===== src/rtl/music_player_if.sv =====
// Handshake and ROM bus between the button logic, the song ROM and
// music_player. The player sits on the slave side.
interface music_player_if;
    logic       play;
    logic       stop;
    logic [7:0] adrs;
    logic [5:0] note;
    logic       speaker;
    logic       busy;
    logic       done;

    modport master (
        output play,
        output stop,
        output note,
        input  adrs,
        input  speaker,
        input  busy,
        input  done
    );

    modport slave (
        input  play,
        input  stop,
        input  note,
        output adrs,
        output speaker,
        output busy,
        output done
    );
endinterface


===== src/rtl/music_player.sv =====
// Song ROM sequencer and square-wave tone generator.
// Define MUSIC_PLAYER_LOOP_EN to loop the song until stop.
module music_player #(
    parameter int BEAT_DIV  = 12_500_000,
    parameter int LAST_ADRS = 242
) (
    input  logic          clk,
    input  logic          rst_n,
    music_player_if.slave bus
);

    localparam int SW = (BEAT_DIV > 1) ? $clog2(BEAT_DIV) : 1;
    localparam logic [SW-1:0] STEP_LAST = SW'(BEAT_DIV - 1);
    localparam logic [7:0]    ADRS_LAST = 8'(LAST_ADRS);

    typedef enum logic [1:0] {
        IDLE,
        FETCH,
        LOAD,
        PLAY
    } state_t;

    state_t        state;
    logic [SW-1:0] step_cnt;
    logic [5:0]    cur_note;
    logic [19:0]   tone_cnt;
    logic [7:0]    adrs_q;
    logic          speaker_q;
    logic          busy_q;
    logic          done_q;

    logic [2:0]    oct;
    logic [3:0]    semi;
    logic [19:0]   base;
    logic [19:0]   half_per;
    logic          tone_wrap;

    assign bus.adrs    = adrs_q;
    assign bus.speaker = speaker_q;
    assign bus.busy    = busy_q;
    assign bus.done    = done_q;

    // Split the note code into octave and semitone without a divider.
    always_comb begin
        oct  = 3'd0;
        semi = 4'(cur_note);
        unique case (1'b1)
            (cur_note >= 6'd60): begin
                oct  = 3'd5;
                semi = 4'(cur_note - 6'd60);
            end
            (cur_note >= 6'd48) && (cur_note < 6'd60): begin
                oct  = 3'd4;
                semi = 4'(cur_note - 6'd48);
            end
            (cur_note >= 6'd36) && (cur_note < 6'd48): begin
                oct  = 3'd3;
                semi = 4'(cur_note - 6'd36);
            end
            (cur_note >= 6'd24) && (cur_note < 6'd36): begin
                oct  = 3'd2;
                semi = 4'(cur_note - 6'd24);
            end
            (cur_note >= 6'd12) && (cur_note < 6'd24): begin
                oct  = 3'd1;
                semi = 4'(cur_note - 6'd12);
            end
            (cur_note < 6'd12): begin
                oct  = 3'd0;
                semi = 4'(cur_note);
            end
            default: begin
                oct  = 3'd0;
                semi = 4'd0;
            end
        endcase
    end

    // Octave-0 half-periods (C2 upward) in clk cycles.
    always_comb begin
        base = 20'd764468;
        case (semi)
            4'd0:    base = 20'd764468;
            4'd1:    base = 20'd721542;
            4'd2:    base = 20'd681050;
            4'd3:    base = 20'd642821;
            4'd4:    base = 20'd606748;
            4'd5:    base = 20'd572704;
            4'd6:    base = 20'd540567;
            4'd7:    base = 20'd510221;
            4'd8:    base = 20'd481579;
            4'd9:    base = 20'd454545;
            4'd10:   base = 20'd429033;
            4'd11:   base = 20'd404956;
            default: base = 20'd764468;
        endcase
    end

    assign half_per  = base >> oct;
    assign tone_wrap = (tone_cnt == half_per - 20'd1);

    // Sequencer FSM with the tone counter and registered outputs.
    always_ff @(posedge clk or negedge rst_n) begin
        if (!rst_n) begin
            state     <= IDLE;
            step_cnt  <= '0;
            cur_note  <= 6'd0;
            tone_cnt  <= 20'd0;
            adrs_q    <= 8'd0;
            speaker_q <= 1'b0;
            busy_q    <= 1'b0;
            done_q    <= 1'b0;
        end else begin
            done_q <= 1'b0;

            if (cur_note == 6'd0) begin
                tone_cnt  <= 20'd0;
                speaker_q <= 1'b0;
            end else if (tone_wrap) begin
                tone_cnt  <= 20'd0;
                speaker_q <= ~speaker_q;
            end else begin
                tone_cnt <= tone_cnt + 20'd1;
            end

            if (state != IDLE) begin
                step_cnt <= step_cnt + 1'b1;
            end

            if ((state != IDLE) && bus.stop) begin
                state     <= IDLE;
                step_cnt  <= '0;
                cur_note  <= 6'd0;
                tone_cnt  <= 20'd0;
                speaker_q <= 1'b0;
                busy_q    <= 1'b0;
            end else begin
                unique case (state)
                    IDLE: begin
                        if (bus.play && !bus.stop) begin
                            state     <= FETCH;
                            adrs_q    <= 8'd0;
                            busy_q    <= 1'b1;
                            step_cnt  <= '0;
                            cur_note  <= 6'd0;
                            tone_cnt  <= 20'd0;
                            speaker_q <= 1'b0;
                        end
                    end
                    FETCH: begin
                        state <= LOAD;
                    end
                    LOAD: begin
                        state    <= PLAY;
                        cur_note <= bus.note;
                        if (bus.note != cur_note) begin
                            tone_cnt  <= 20'd0;
                            speaker_q <= 1'b0;
                        end
                    end
                    PLAY: begin
                        if (step_cnt == STEP_LAST) begin
                            step_cnt <= '0;
                            if (adrs_q != ADRS_LAST) begin
                                adrs_q <= adrs_q + 8'd1;
                                state  <= FETCH;
                            end else begin
                                done_q <= 1'b1;
`ifdef MUSIC_PLAYER_LOOP_EN
                                adrs_q <= 8'd0;
                                state  <= FETCH;
`else
                                state     <= IDLE;
                                busy_q    <= 1'b0;
                                cur_note  <= 6'd0;
                                tone_cnt  <= 20'd0;
                                speaker_q <= 1'b0;
`endif
                            end
                        end
                    end
                    default: begin
                        state <= IDLE;
                    end
                endcase
            end
        end
    end

endmodule


===== src/flat_wrapper.sv =====
// flat-port wrapper written by rule: the top's interface ports become plain ports
module music_player_flat 
#(
    parameter int BEAT_DIV  = 12_500_000,
    parameter int LAST_ADRS = 242
)
  (clk, rst_n, bus_play, bus_stop, bus_note, bus_adrs, bus_speaker, bus_busy, bus_done);
  music_player_if bus_i ();
  input  logic clk;
  input  logic rst_n;
  input wire logic [$bits(bus_i.play)-1:0] bus_play;
  input wire logic [$bits(bus_i.stop)-1:0] bus_stop;
  input wire logic [$bits(bus_i.note)-1:0] bus_note;
  output wire logic [$bits(bus_i.adrs)-1:0] bus_adrs;
  output wire logic [$bits(bus_i.speaker)-1:0] bus_speaker;
  output wire logic [$bits(bus_i.busy)-1:0] bus_busy;
  output wire logic [$bits(bus_i.done)-1:0] bus_done;
  assign bus_i.play = bus_play;
  assign bus_i.stop = bus_stop;
  assign bus_i.note = bus_note;
  assign bus_adrs = bus_i.adrs;
  assign bus_speaker = bus_i.speaker;
  assign bus_busy = bus_i.busy;
  assign bus_done = bus_i.done;
  music_player #(.BEAT_DIV(BEAT_DIV), .LAST_ADRS(LAST_ADRS)) u_core (.clk(clk), .rst_n(rst_n), .bus(bus_i));
endmodule

===== config.mk =====
export PLATFORM = asap7
export DESIGN_NAME = music_player_flat
export DESIGN_NICKNAME = d
export VERILOG_FILES = /design/src/rtl/music_player_if.sv /design/src/rtl/music_player.sv /design/src/flat_wrapper.sv
export SDC_FILE = /design/constraint.sdc
export NUM_CORES = 1
export LEC_CHECK = 0
export BUFFER_PORTS_ARGS = -buffer_cell BUFx3_ASAP7_75t_R
export CORE_UTILIZATION = 55
export CORNER = TC
export CTS_CLUSTER_SIZE = 8
export DETAILED_ROUTE_END_ITERATION = 10
export PLACE_DENSITY = 0.74
export SYNTH_ARGS = -nofsm -noshare
export SYNTH_HDL_FRONTEND = slang
export SYNTH_SLANG_ARGS = --single-unit

===== constraint.sdc =====
# times in ps, capacitances in fF
create_clock -name clk -period 510 [get_ports clk]
set_input_delay 51 -clock clk [delete_from_list [all_inputs] [get_ports clk]]
set_output_delay 51 -clock clk [all_outputs]
set_load 1 [all_outputs]

==> results of run 1 <==
==> cells by family after synthesis <==
kind of cell             after synthesis  synth area share (%)
AND/OR/NAND/NOR                      287                  30.2
flip-flops                            63                  27.0
buffers and inverters                 95                  6.91
adder cells (fa/ha/maj)                1                 0.148
AO/OA/AOI/OAI                        224                  29.3
other                                  1                0.0495
XOR/XNOR                              35                  6.37
==> metrics by stage <==
stage,cell area [µm²],worst slack (ps),total power [mW],util [%],hold slack (ps)
floorplan,91.1,19.5,0.615,-,29.8
global placement,95.4,29.9,0.683,60.8,62.5
detailed placement,95.4,21.3,0.688,60.8,62.5
CTS,97.3,17.5,0.800,62.0,5.19
global route,97.3,4.39,0.832,62.0,3.46
finish,97.3,15.3,0.807,62.0,5.91
==> flip-flops by register name (all words and copies together), names as in the netlist <==
signal              count
u_core.bus.speaker      1
u_core.tone_cnt        20
u_core.bus.adrs         8
u_core.step_cnt        24
u_core.bus.done         1
u_core.bus.busy         1
u_core.cur_note         6
u_core.state            2
==> routing by layer <==
metal  global-route usage, %  up-vias
M7                         0        -
M6                         0        0
M5                      3.20        0
M4                      2.74       49
M3                      24.3      549
M2                      27.0     3923
M1                         -     2663
==> worst max-delay path by stage <==
stage / end / startpoint / slack (ps)
floorplan: u_core.tone_cnt[19] / u_core.tone_cnt[1] / 19
global placement: u_core.bus.speaker / u_core.cur_note[5] / 30
detailed placement: u_core.bus.speaker / u_core.cur_note[0] / 21
CTS: u_core.bus.speaker / u_core.cur_note[0] / 17
global route: u_core.bus.speaker / u_core.cur_note[4] / 4
finish: u_core.bus.speaker / u_core.cur_note[3] / 15
==> cells in the final DEF (no fill, tap or decap), drive strengths merged, types with 19 or more instances in the layout <==
cell,netlist,routed
OR3,33,33
NAND2,54,54
TIEHI,1,63
XNOR2,23,23
BUF,59,76
OR2,19,19
AND3,44,44
AND2,46,46
INV,36,41
OA21,47,47
OR4,23,23
AO21,64,64
NOR2,40,40
DFFASRHQN,63,63
==> power breakdown <==
group | leakage (nW) | switching [mW] | internal (mW)
registers | 9.05 | 0.0133 | 0.109
clock network | 2.21 | 0.0607 | 0.0518
logic | 71.4 | 0.298 | 0.274
total | 82.6 | 0.372 | 0.435
==> what timing repair did <==
item	CTS	global route
resized for setup	0	1
hold endpoints to repair	1	0
endpoints found under the setup margin	0	1
hold buffers	1	0
==> cell type report <==
| cell class | count | area (µm²) | area share (%) |
|---|---|---|---|
| clock buffer | 11 | 1.30 | 1.33 |
| clock inverter | 5 | 0.481 | 0.494 |
| inverter | 36 | 1.57 | 1.62 |
| multi-input combinational | 547 | 58.4 | 60.0 |
| sequential | 63 | 23.9 | 24.5 |
| tap | 92 | 2.68 | 2.76 |
| tie | 63 | 2.76 | 2.83 |
| timing repair buffer | 65 | 6.25 | 6.43 |
==> flow_summary.ini, run 1 <==
[placed_design]
place_congestion = 0.586
dp_hpwl_mm = 1.45
port_buffers = 20
dp.cells = 865

[critical_path]
cp_cell_sequence = BUFx10 > NOR2x1 > AND3x1 > OA21x2 > OR5x1 > AND4x1 > OR4x1 > OR5x1 > OR5x1 > BUFx3 > NOR2x1 > AO21x1
cp-start-kind = flip-flop
crit_fanout = 48
r2r_end = u_core.bus.speaker
critPathCaptureType = flip-flop
ff2ff_setup_slack_ps = 15
path_depth = 12
cp_slowest_cell = DFFASRHQNx1
worst_ep_arrival_time_ps = 542
path_delay_family = simple AND/OR/NAND/NOR gates
timing.critical_path.buf_inv = 2
cp_common_cell = OR5x1
critical_path_class = flip-flop to flip-flop
slowest_delay_ps = 66
r2r_cells = 12
regToRegStartpoint = u_core.cur_note[3]
cp.required_ps = 558

[floorplan]
die_x_um = 14.7
die_area_um2 = 215
design.core.area_um2 = 157
io-pin-count = 21
num_rows = 46
die_y_um = 14.7
start_util_pct = 56.3

[sta]
max_freq_mhz = 2020
setup-tns-final_ps = 0
fin_crit_sh_pct = 97.0
tightest_slew_ps = 256
relSlewSlack_pct = 20.1
setup_viol = 0
period_minus_slack_ps = 495
grt_setup_unrepaired = false
clock_skew_ps = 4.38
final_hold_viol_count = 0
slew_viol_final = 0

[logic_synthesis]
synthCells = 706
avgSynthCellArea_um2 = 0.125
synth_warnings = 1
synth_top_cells_by_count = 64 x AO21x1, 63 x DFFASRHQNx1, 53 x NAND2x1
synth_area_um2 = 88.4
yosysUniqueCellTypes = 45
synth_top_area_cell = DFFASRHQNx1
synth-seq-area-share_pct = 27.0
ys_top_cells_by_area = DFFASRHQNx1 27%, AO21x1 6.3%, OA21x2 5.4%
synth_seq_cells = 63
synth_top_area_share_pct = 27.0
synth_most_common_cell = AO21x1
async_flop_share_pct = 100
synth_ff_type = DFFASRHQNx1

[detailed_routing]
wl_per_cell_um = 2.31
routed-wl-m4_um = 233
m2Wirelength_um = 701
drtPass1Iterations = 4
drc = 0
vias = 7184
viasPerCell = 8.15
ant_nets = 0
m3_length_mm = 1.05
first_iter_violations = 208
routed.top_layer = M5
wl_mm = 2.04

[clocking]
cts_buffers = 9
path_clk_slew_ps = 24
cts_tree = done
cts_setup_buffers = 0
worstSkewPairLatency_ps = 65
htree_levels = 3
clock-sinks = 63
cts_buffer_depth = 2
root_buffer = BUFx4

[layout]
fillers = 873
num_antenna_cells = 0
fin_cells = 882
synthToLayoutAreaGrowth_pct = 10.1
final_nets = 795
drive_gt1_share_pct = 33.0

[pwr]
power_density_mw_per_mm2 = 8290
leakage_nw = 82.6
vdd_drop_max_v = 0.00242

[flow_run]
cap_violations = 0

[global_route]
grt_overflow = 0
grt_pass1_wl_mm = 3.25
grtUsageTotal_pct = 11.8
grt_max_degree = 64
grt_pass1_vias = 6445

[run_status]
status = complete, no violations

[hold_path]
hold_class = input pin to asynchronous set/reset pin
Power figures use the tool's default switching activity.
==> inputs of run 2 (changes only) <==
Settings changed: PLACE_DENSITY 0.74 to 0.77.
Clock period 510 ps to 440 ps, I/O delays scaled along.
==> run 2 against run 1 <==
Against the previous run: the run now ends with negative setup slack unresolved; highest routed layer is now M6; count of clock-buffer cells in the layout is 1 higher; maximum frequency is 7.4% higher; sequential power is 18% higher; sequential share of layout area is 2.2 points lower; critical endpoint is now u_core.tone_cnt[4]; critical path depth stayed put; design area is 10% higher; largest power group unchanged.
==> flow_summary.ini, run 2 (same netlist as run 1, synthesis figures left out) <==
[placed_design]
place_congestion = 0.589
dp_hpwl_mm = 1.59
dpl_cell_area_um2 = 103
port_buffers = 20

[detailed_routing]
drc = 0
wl_per_cell_um = 2.25
drtPass1Iterations = 4
m2Wirelength_um = 711
routed-wl-m4_um = 273
viasPerCell = 7.97
first_iter_violations = 274
vias = 7773
ant_nets = 0
m3_length_mm = 1.16
wl_mm = 2.19

[layout]
num_antenna_cells = 0
drive_gt1_share_pct = 40.9
synthToLayoutAreaGrowth_pct = 21.2
most-common-layout-cells = 126 x BUFx3, 64 x AO21x1, 63 x DFFASRHQNx1, 63 x TIEHIx1, 52 x NAND2x1
regMostFlops = u_core.step_cnt
fin_area_um2 = 107
fillers = 781
largest_register_ffs = 24
layout_commonest_cell = BUFx3
final_nets = 890

[floorplan]
die_x_um = 14.7
die_area_um2 = 215
die_y_um = 14.7
num_rows = 46
design.core.area_um2 = 157
io-pin-count = 21
start_util_pct = 56.3

[global_route]
grtUsageTotal_pct = 12.3
grt_pass1_vias = 6951
grt_pass1_wl_mm = 3.40
grt_overflow = 0
grt_max_degree = 64

[clocking]
worstSkewPairLatency_ps = 64
htree_levels = 3
root_buffer = BUFx4
cts_tree = done
path_clk_slew_ps = 21
cts_buffer_depth = 2
cts_buffers = 9
clock-sinks = 63

[sta]
grt_setup_unrepaired = true
max_freq_mhz = 2170
hold-worst-slack_ps = 1.67
setup_viol = 18
setup_slack_ps = -20.6
tightest_slew_ps = 246
relSlewSlack_pct = 23.3
final_hold_viol_count = 0
period_minus_slack_ps = 461
fin_crit_sh_pct = 105
slew_viol_final = 0
clock_skew_ps = 4.82

[run_status]
failed_checks = negative setup slack
status = finished with violations

[flow_run]
cap_violations = 0

[critical_path]
worst_ep_arrival_time_ps = 517
crit_fanout = 8
cp.required_ps = 497
regToRegStartpoint = u_core.cur_note[0]
cp-start-kind = flip-flop
critPathLaunch = u_core.cur_note[0]
critical_path_class = flip-flop to flip-flop
r2r_cells = 12
critPathCaptureType = flip-flop

[hold_path]
hold_class = input pin to asynchronous set/reset pin

[pwr]
leakage_nw = 102
power_density_mw_per_mm2 = 9660
vdd_drop_max_v = 0.00282
-- run 2: final cells by class --
| cell class | instances | area [µm²] | area share [%] |
|---|---|---|---|
| clock buffers | 12 | 1.53 | 1.43 |
| clock inverters | 2 | 0.146 | 0.136 |
| inverters | 36 | 1.62 | 1.51 |
| multi-input cells | 550 | 59.6 | 55.7 |
| flip-flops and latches | 63 | 23.9 | 22.3 |
| well taps | 92 | 2.68 | 2.51 |
| tie cells | 63 | 2.76 | 2.57 |
| repair buffers | 157 | 14.9 | 13.9 |
-- run 2: final timing paths --
check | to | slack [ps]
hold reg to reg | u_core.bus.adrs[0] | 62
hold / removal | u_core.tone_cnt[0] | 2
setup / recovery | u_core.tone_cnt[4] | -21
setup reg to reg | u_core.tone_cnt[4] | -21
min in group clk | u_core.state[1] | 10
max in group asynchronous | u_core.cur_note[5] | 374
-- run 2: power by group --
part | leakage (nW) | internal [mW] | switching (mW)
registers | 9.05 | 0.127 | 0.0179
clock network | 2.15 | 0.0669 | 0.0603
logic | 91.2 | 0.394 | 0.369
total | 102 | 0.587 | 0.447
-- run 2: worst max-delay path, cell delays in order, from the launching register on --
cell and delay, ps:
DFFASRHQNx1 88, BUFx6f 35, OR2x6 30, OA21x2 18, OA21x2 23, OR4x1 41, XOR2x2 28, OR4x1 37
OR5x1 38, OR5x1 43, BUFx3 26, AND2x4 24, AND3x1 18
-- run 2: per-layer routing --
layer	GRT usage [%]	share of wire [%]
M7	0	0
M6	0	0.046
M5	2.68	1.9
M4	2.77	12
M3	26.7	53
M2	27.1	32
-- run 2: timing repair --
| action | 4_1_cts | 5_1_grt |
|---|---|---|
| gates resized for setup | 10 | 7 |
| pin swaps | 0 | 6 |
| setup endpoints to repair | 18 | 21 |
| cloned | 1 | 5 |
| endpoints found under the hold margin | 2 | 5 |
| hold buffers | 2 | 5 |
| setup buffers | 7 | 5 |
-- run 2: metrics by stage --
| step | cells | TNS [ps] | total power [mW] | util (%) | setup WS [ps] |
|---|---|---|---|---|---|
| after floorplan | 768 | -82.0 | 0.732 | - | -42.0 |
| after global placement | 937 | -11.5 | 0.860 | 65.5 | -7.22 |
| after detailed placement | 937 | -112 | 0.869 | 65.5 | -13.9 |
| after CTS | 961 | -18.0 | 1.01 | 67.3 | -9.95 |
| after global routing | 975 | -497 | 1.06 | 68.2 | -29.3 |
| final | 975 | -329 | 1.03 | 68.2 | -20.6 |
==> inputs of run 3 (changes only) <==
Settings changed: GPL_TIMING_DRIVEN from default to 0.
==> run 3 against run 2 <==
Against the previous run: the run still ends with negative setup slack unresolved; maximum frequency decreased by 0.63%; clock skew shrank 0.14 ps; setup slack got worse by 2.9 ps; combinational power down 0.5%; via count increased by 0.98%; utilization down 1.3 points; register-to-register slack got worse by 3 ps; sequential power down 3%; critical path type unchanged.
==> flow_summary.ini, run 3 (same netlist as run 1, synthesis figures left out) <==
[detailed_routing]
vias = 7849
ant_nets = 0
first_iter_violations = 212
wl_mm = 2.40
wl_per_cell_um = 2.52
viasPerCell = 8.24
m3_length_mm = 1.22
drc = 0
routed-wl-m4_um = 361
m2Wirelength_um = 736
routed.top_layer = M6
drtPass1Iterations = 4

[sta]
fin_crit_sh_pct = 105
setup_slack_ps = -23.6
grt_setup_unrepaired = true
setup_viol = 19
slew_viol_final = 0
max_freq_mhz = 2160
relSlewSlack_pct = 25.5
tightest_slew_ps = 238
hold-worst-slack_ps = 1.38
final_hold_viol_count = 0
setup-tns-final_ps = -330
clock_skew_ps = 4.68
period_minus_slack_ps = 464

[critical_path]
regToRegStartpoint = u_core.cur_note[4]
worst_ep_arrival_time_ps = 510
cp-start-kind = flip-flop
critPathCaptureType = flip-flop
critical_path_class = flip-flop to flip-flop
cp.required_ps = 486
r2r_cells = 13
crit_fanout = 10
ff2ff_setup_slack_ps = -24
r2r_end = u_core.bus.speaker

[pwr]
power_density_mw_per_mm2 = 9780
leakage_nw = 97.4
vdd_drop_max_v = 0.00272
power_mw = 1.03

[clocking]
htree_levels = 3
cts_buffer_depth = 2
worstSkewPairLatency_ps = 65
cts_buffers = 9
cts_tree = done
clock-sinks = 63
root_buffer = BUFx4
path_clk_slew_ps = 24

[run_status]
status = finished with violations
failed_checks = negative setup slack

[layout]
layout_commonest_cell = BUFx3
fin_util_pct = 66.9
synthToLayoutAreaGrowth_pct = 18.9
drive_gt1_share_pct = 40.1
most-common-layout-cells = 89 x BUFx3, 64 x AO21x1, 63 x DFFASRHQNx1, 63 x TIEHIx1, 51 x NAND2x1
final_nets = 866
largest_register_ffs = 24
fin_cells = 953
num_antenna_cells = 0
regMostFlops = u_core.step_cnt
fillers = 790

[global_route]
grt_max_degree = 64
grtUsageTotal_pct = 13.4
grt_pass1_wl_mm = 3.64
grt_overflow = 0
grt_pass1_vias = 7172

[placed_design]
dp_hpwl_mm = 1.68
port_buffers = 20
dp.cells = 880
place_congestion = 0.620

[floorplan]
design.core.area_um2 = 157
die_y_um = 14.7
die_area_um2 = 215
io-pin-count = 21
start_util_pct = 56.3
num_rows = 46
die_x_um = 14.7

[flow_run]
cap_violations = 0

[hold_path]
hold_class = input pin to asynchronous set/reset pin
==> run 3: cell types whose count changed in the layout (fill, tap and decap cells not counted), moves of 3 or more <==
cell and change:
AND2x2 -4, AND2x4 +3, BUFx10 -3, BUFx2 +14
BUFx3 -37, BUFx4f +7, BUFx6f -6
==> run 3: routing by layer <==
metal | up-vias | GRT usage (%)
M7 | - | 0
M6 | 0 | 0
M5 | 4 | 3.26
M4 | 105 | 4.45
M3 | 791 | 29.0
M2 | 4144 | 28.3
M1 | 2805 | -
==> run 3: per-stage QoR <==
stage	worst slack, ps	instance area (µm²)
floorplan	-42.0	92.4
global placement	-63.2	96.8
detailed placement	-69.4	96.8
CTS	-15.6	104
global route	-31.5	105
finish	-23.6	105
==> run 3: area by class of cell <==
| type | instances | area (µm²) | area share (%) |
|---|---|---|---|
| Multi-Input combinational cell | 547 | 59.5 | 56.6 |
| Buffer | 59 | 6.01 | 5.72 |
| Tie cell | 63 | 2.76 | 2.62 |
| Sequential cell | 63 | 23.9 | 22.7 |
| Timing Repair Buffer | 77 | 6.84 | 6.51 |
| Tap cell | 92 | 2.68 | 2.55 |
| Inverter | 36 | 1.62 | 1.54 |
| Clock inverter | 5 | 0.496 | 0.472 |
| Clock buffer | 11 | 1.27 | 1.21 |
==> run 3: worst max-delay path by stage <==
stage                  startpoint                   to  cells after the start
6_report       u_core.cur_note[4]   u_core.bus.speaker                     13
2_1_floorplan  u_core.tone_cnt[1]  u_core.tone_cnt[19]                     11
3_3_place_gp   u_core.tone_cnt[1]  u_core.tone_cnt[19]                     11
4_1_cts        u_core.tone_cnt[0]  u_core.tone_cnt[19]                     11
3_5_place_dp   u_core.tone_cnt[1]  u_core.tone_cnt[19]                     11
5_1_grt        u_core.cur_note[2]   u_core.bus.speaker                     12
==> run 3: worst max-delay path, stage by stage (launching register included) <==
cell         delay [ps]
DFFASRHQNx1          65
BUFx3                26
INVx1                20
BUFx3                36
AND3x1               34
AO21x1               18
AO22x1               22
AO221x1              33
XNOR2x2              37
OR5x1                47
OR5x1                50
BUFx3                27
NOR2x1               11
AO21x1               17
==> run 3: where the power goes <==
group	internal, mW	switching, mW	leakage (nW)	total, mW
Combinational	0.375	0.383	86.2	0.758
Sequential	0.127	0.0143	9.05	0.141
Clock	0.0584	0.0704	2.17	0.129
==> run 3: timing repair <==
action	in CTS	in global routing
pin swaps	24	11
gates cloned	2	1
hold buffers	7	0
resized for setup	40	10
endpoints found under the hold margin	7	0
setup buffers	37	10
setup endpoints to repair	26	23
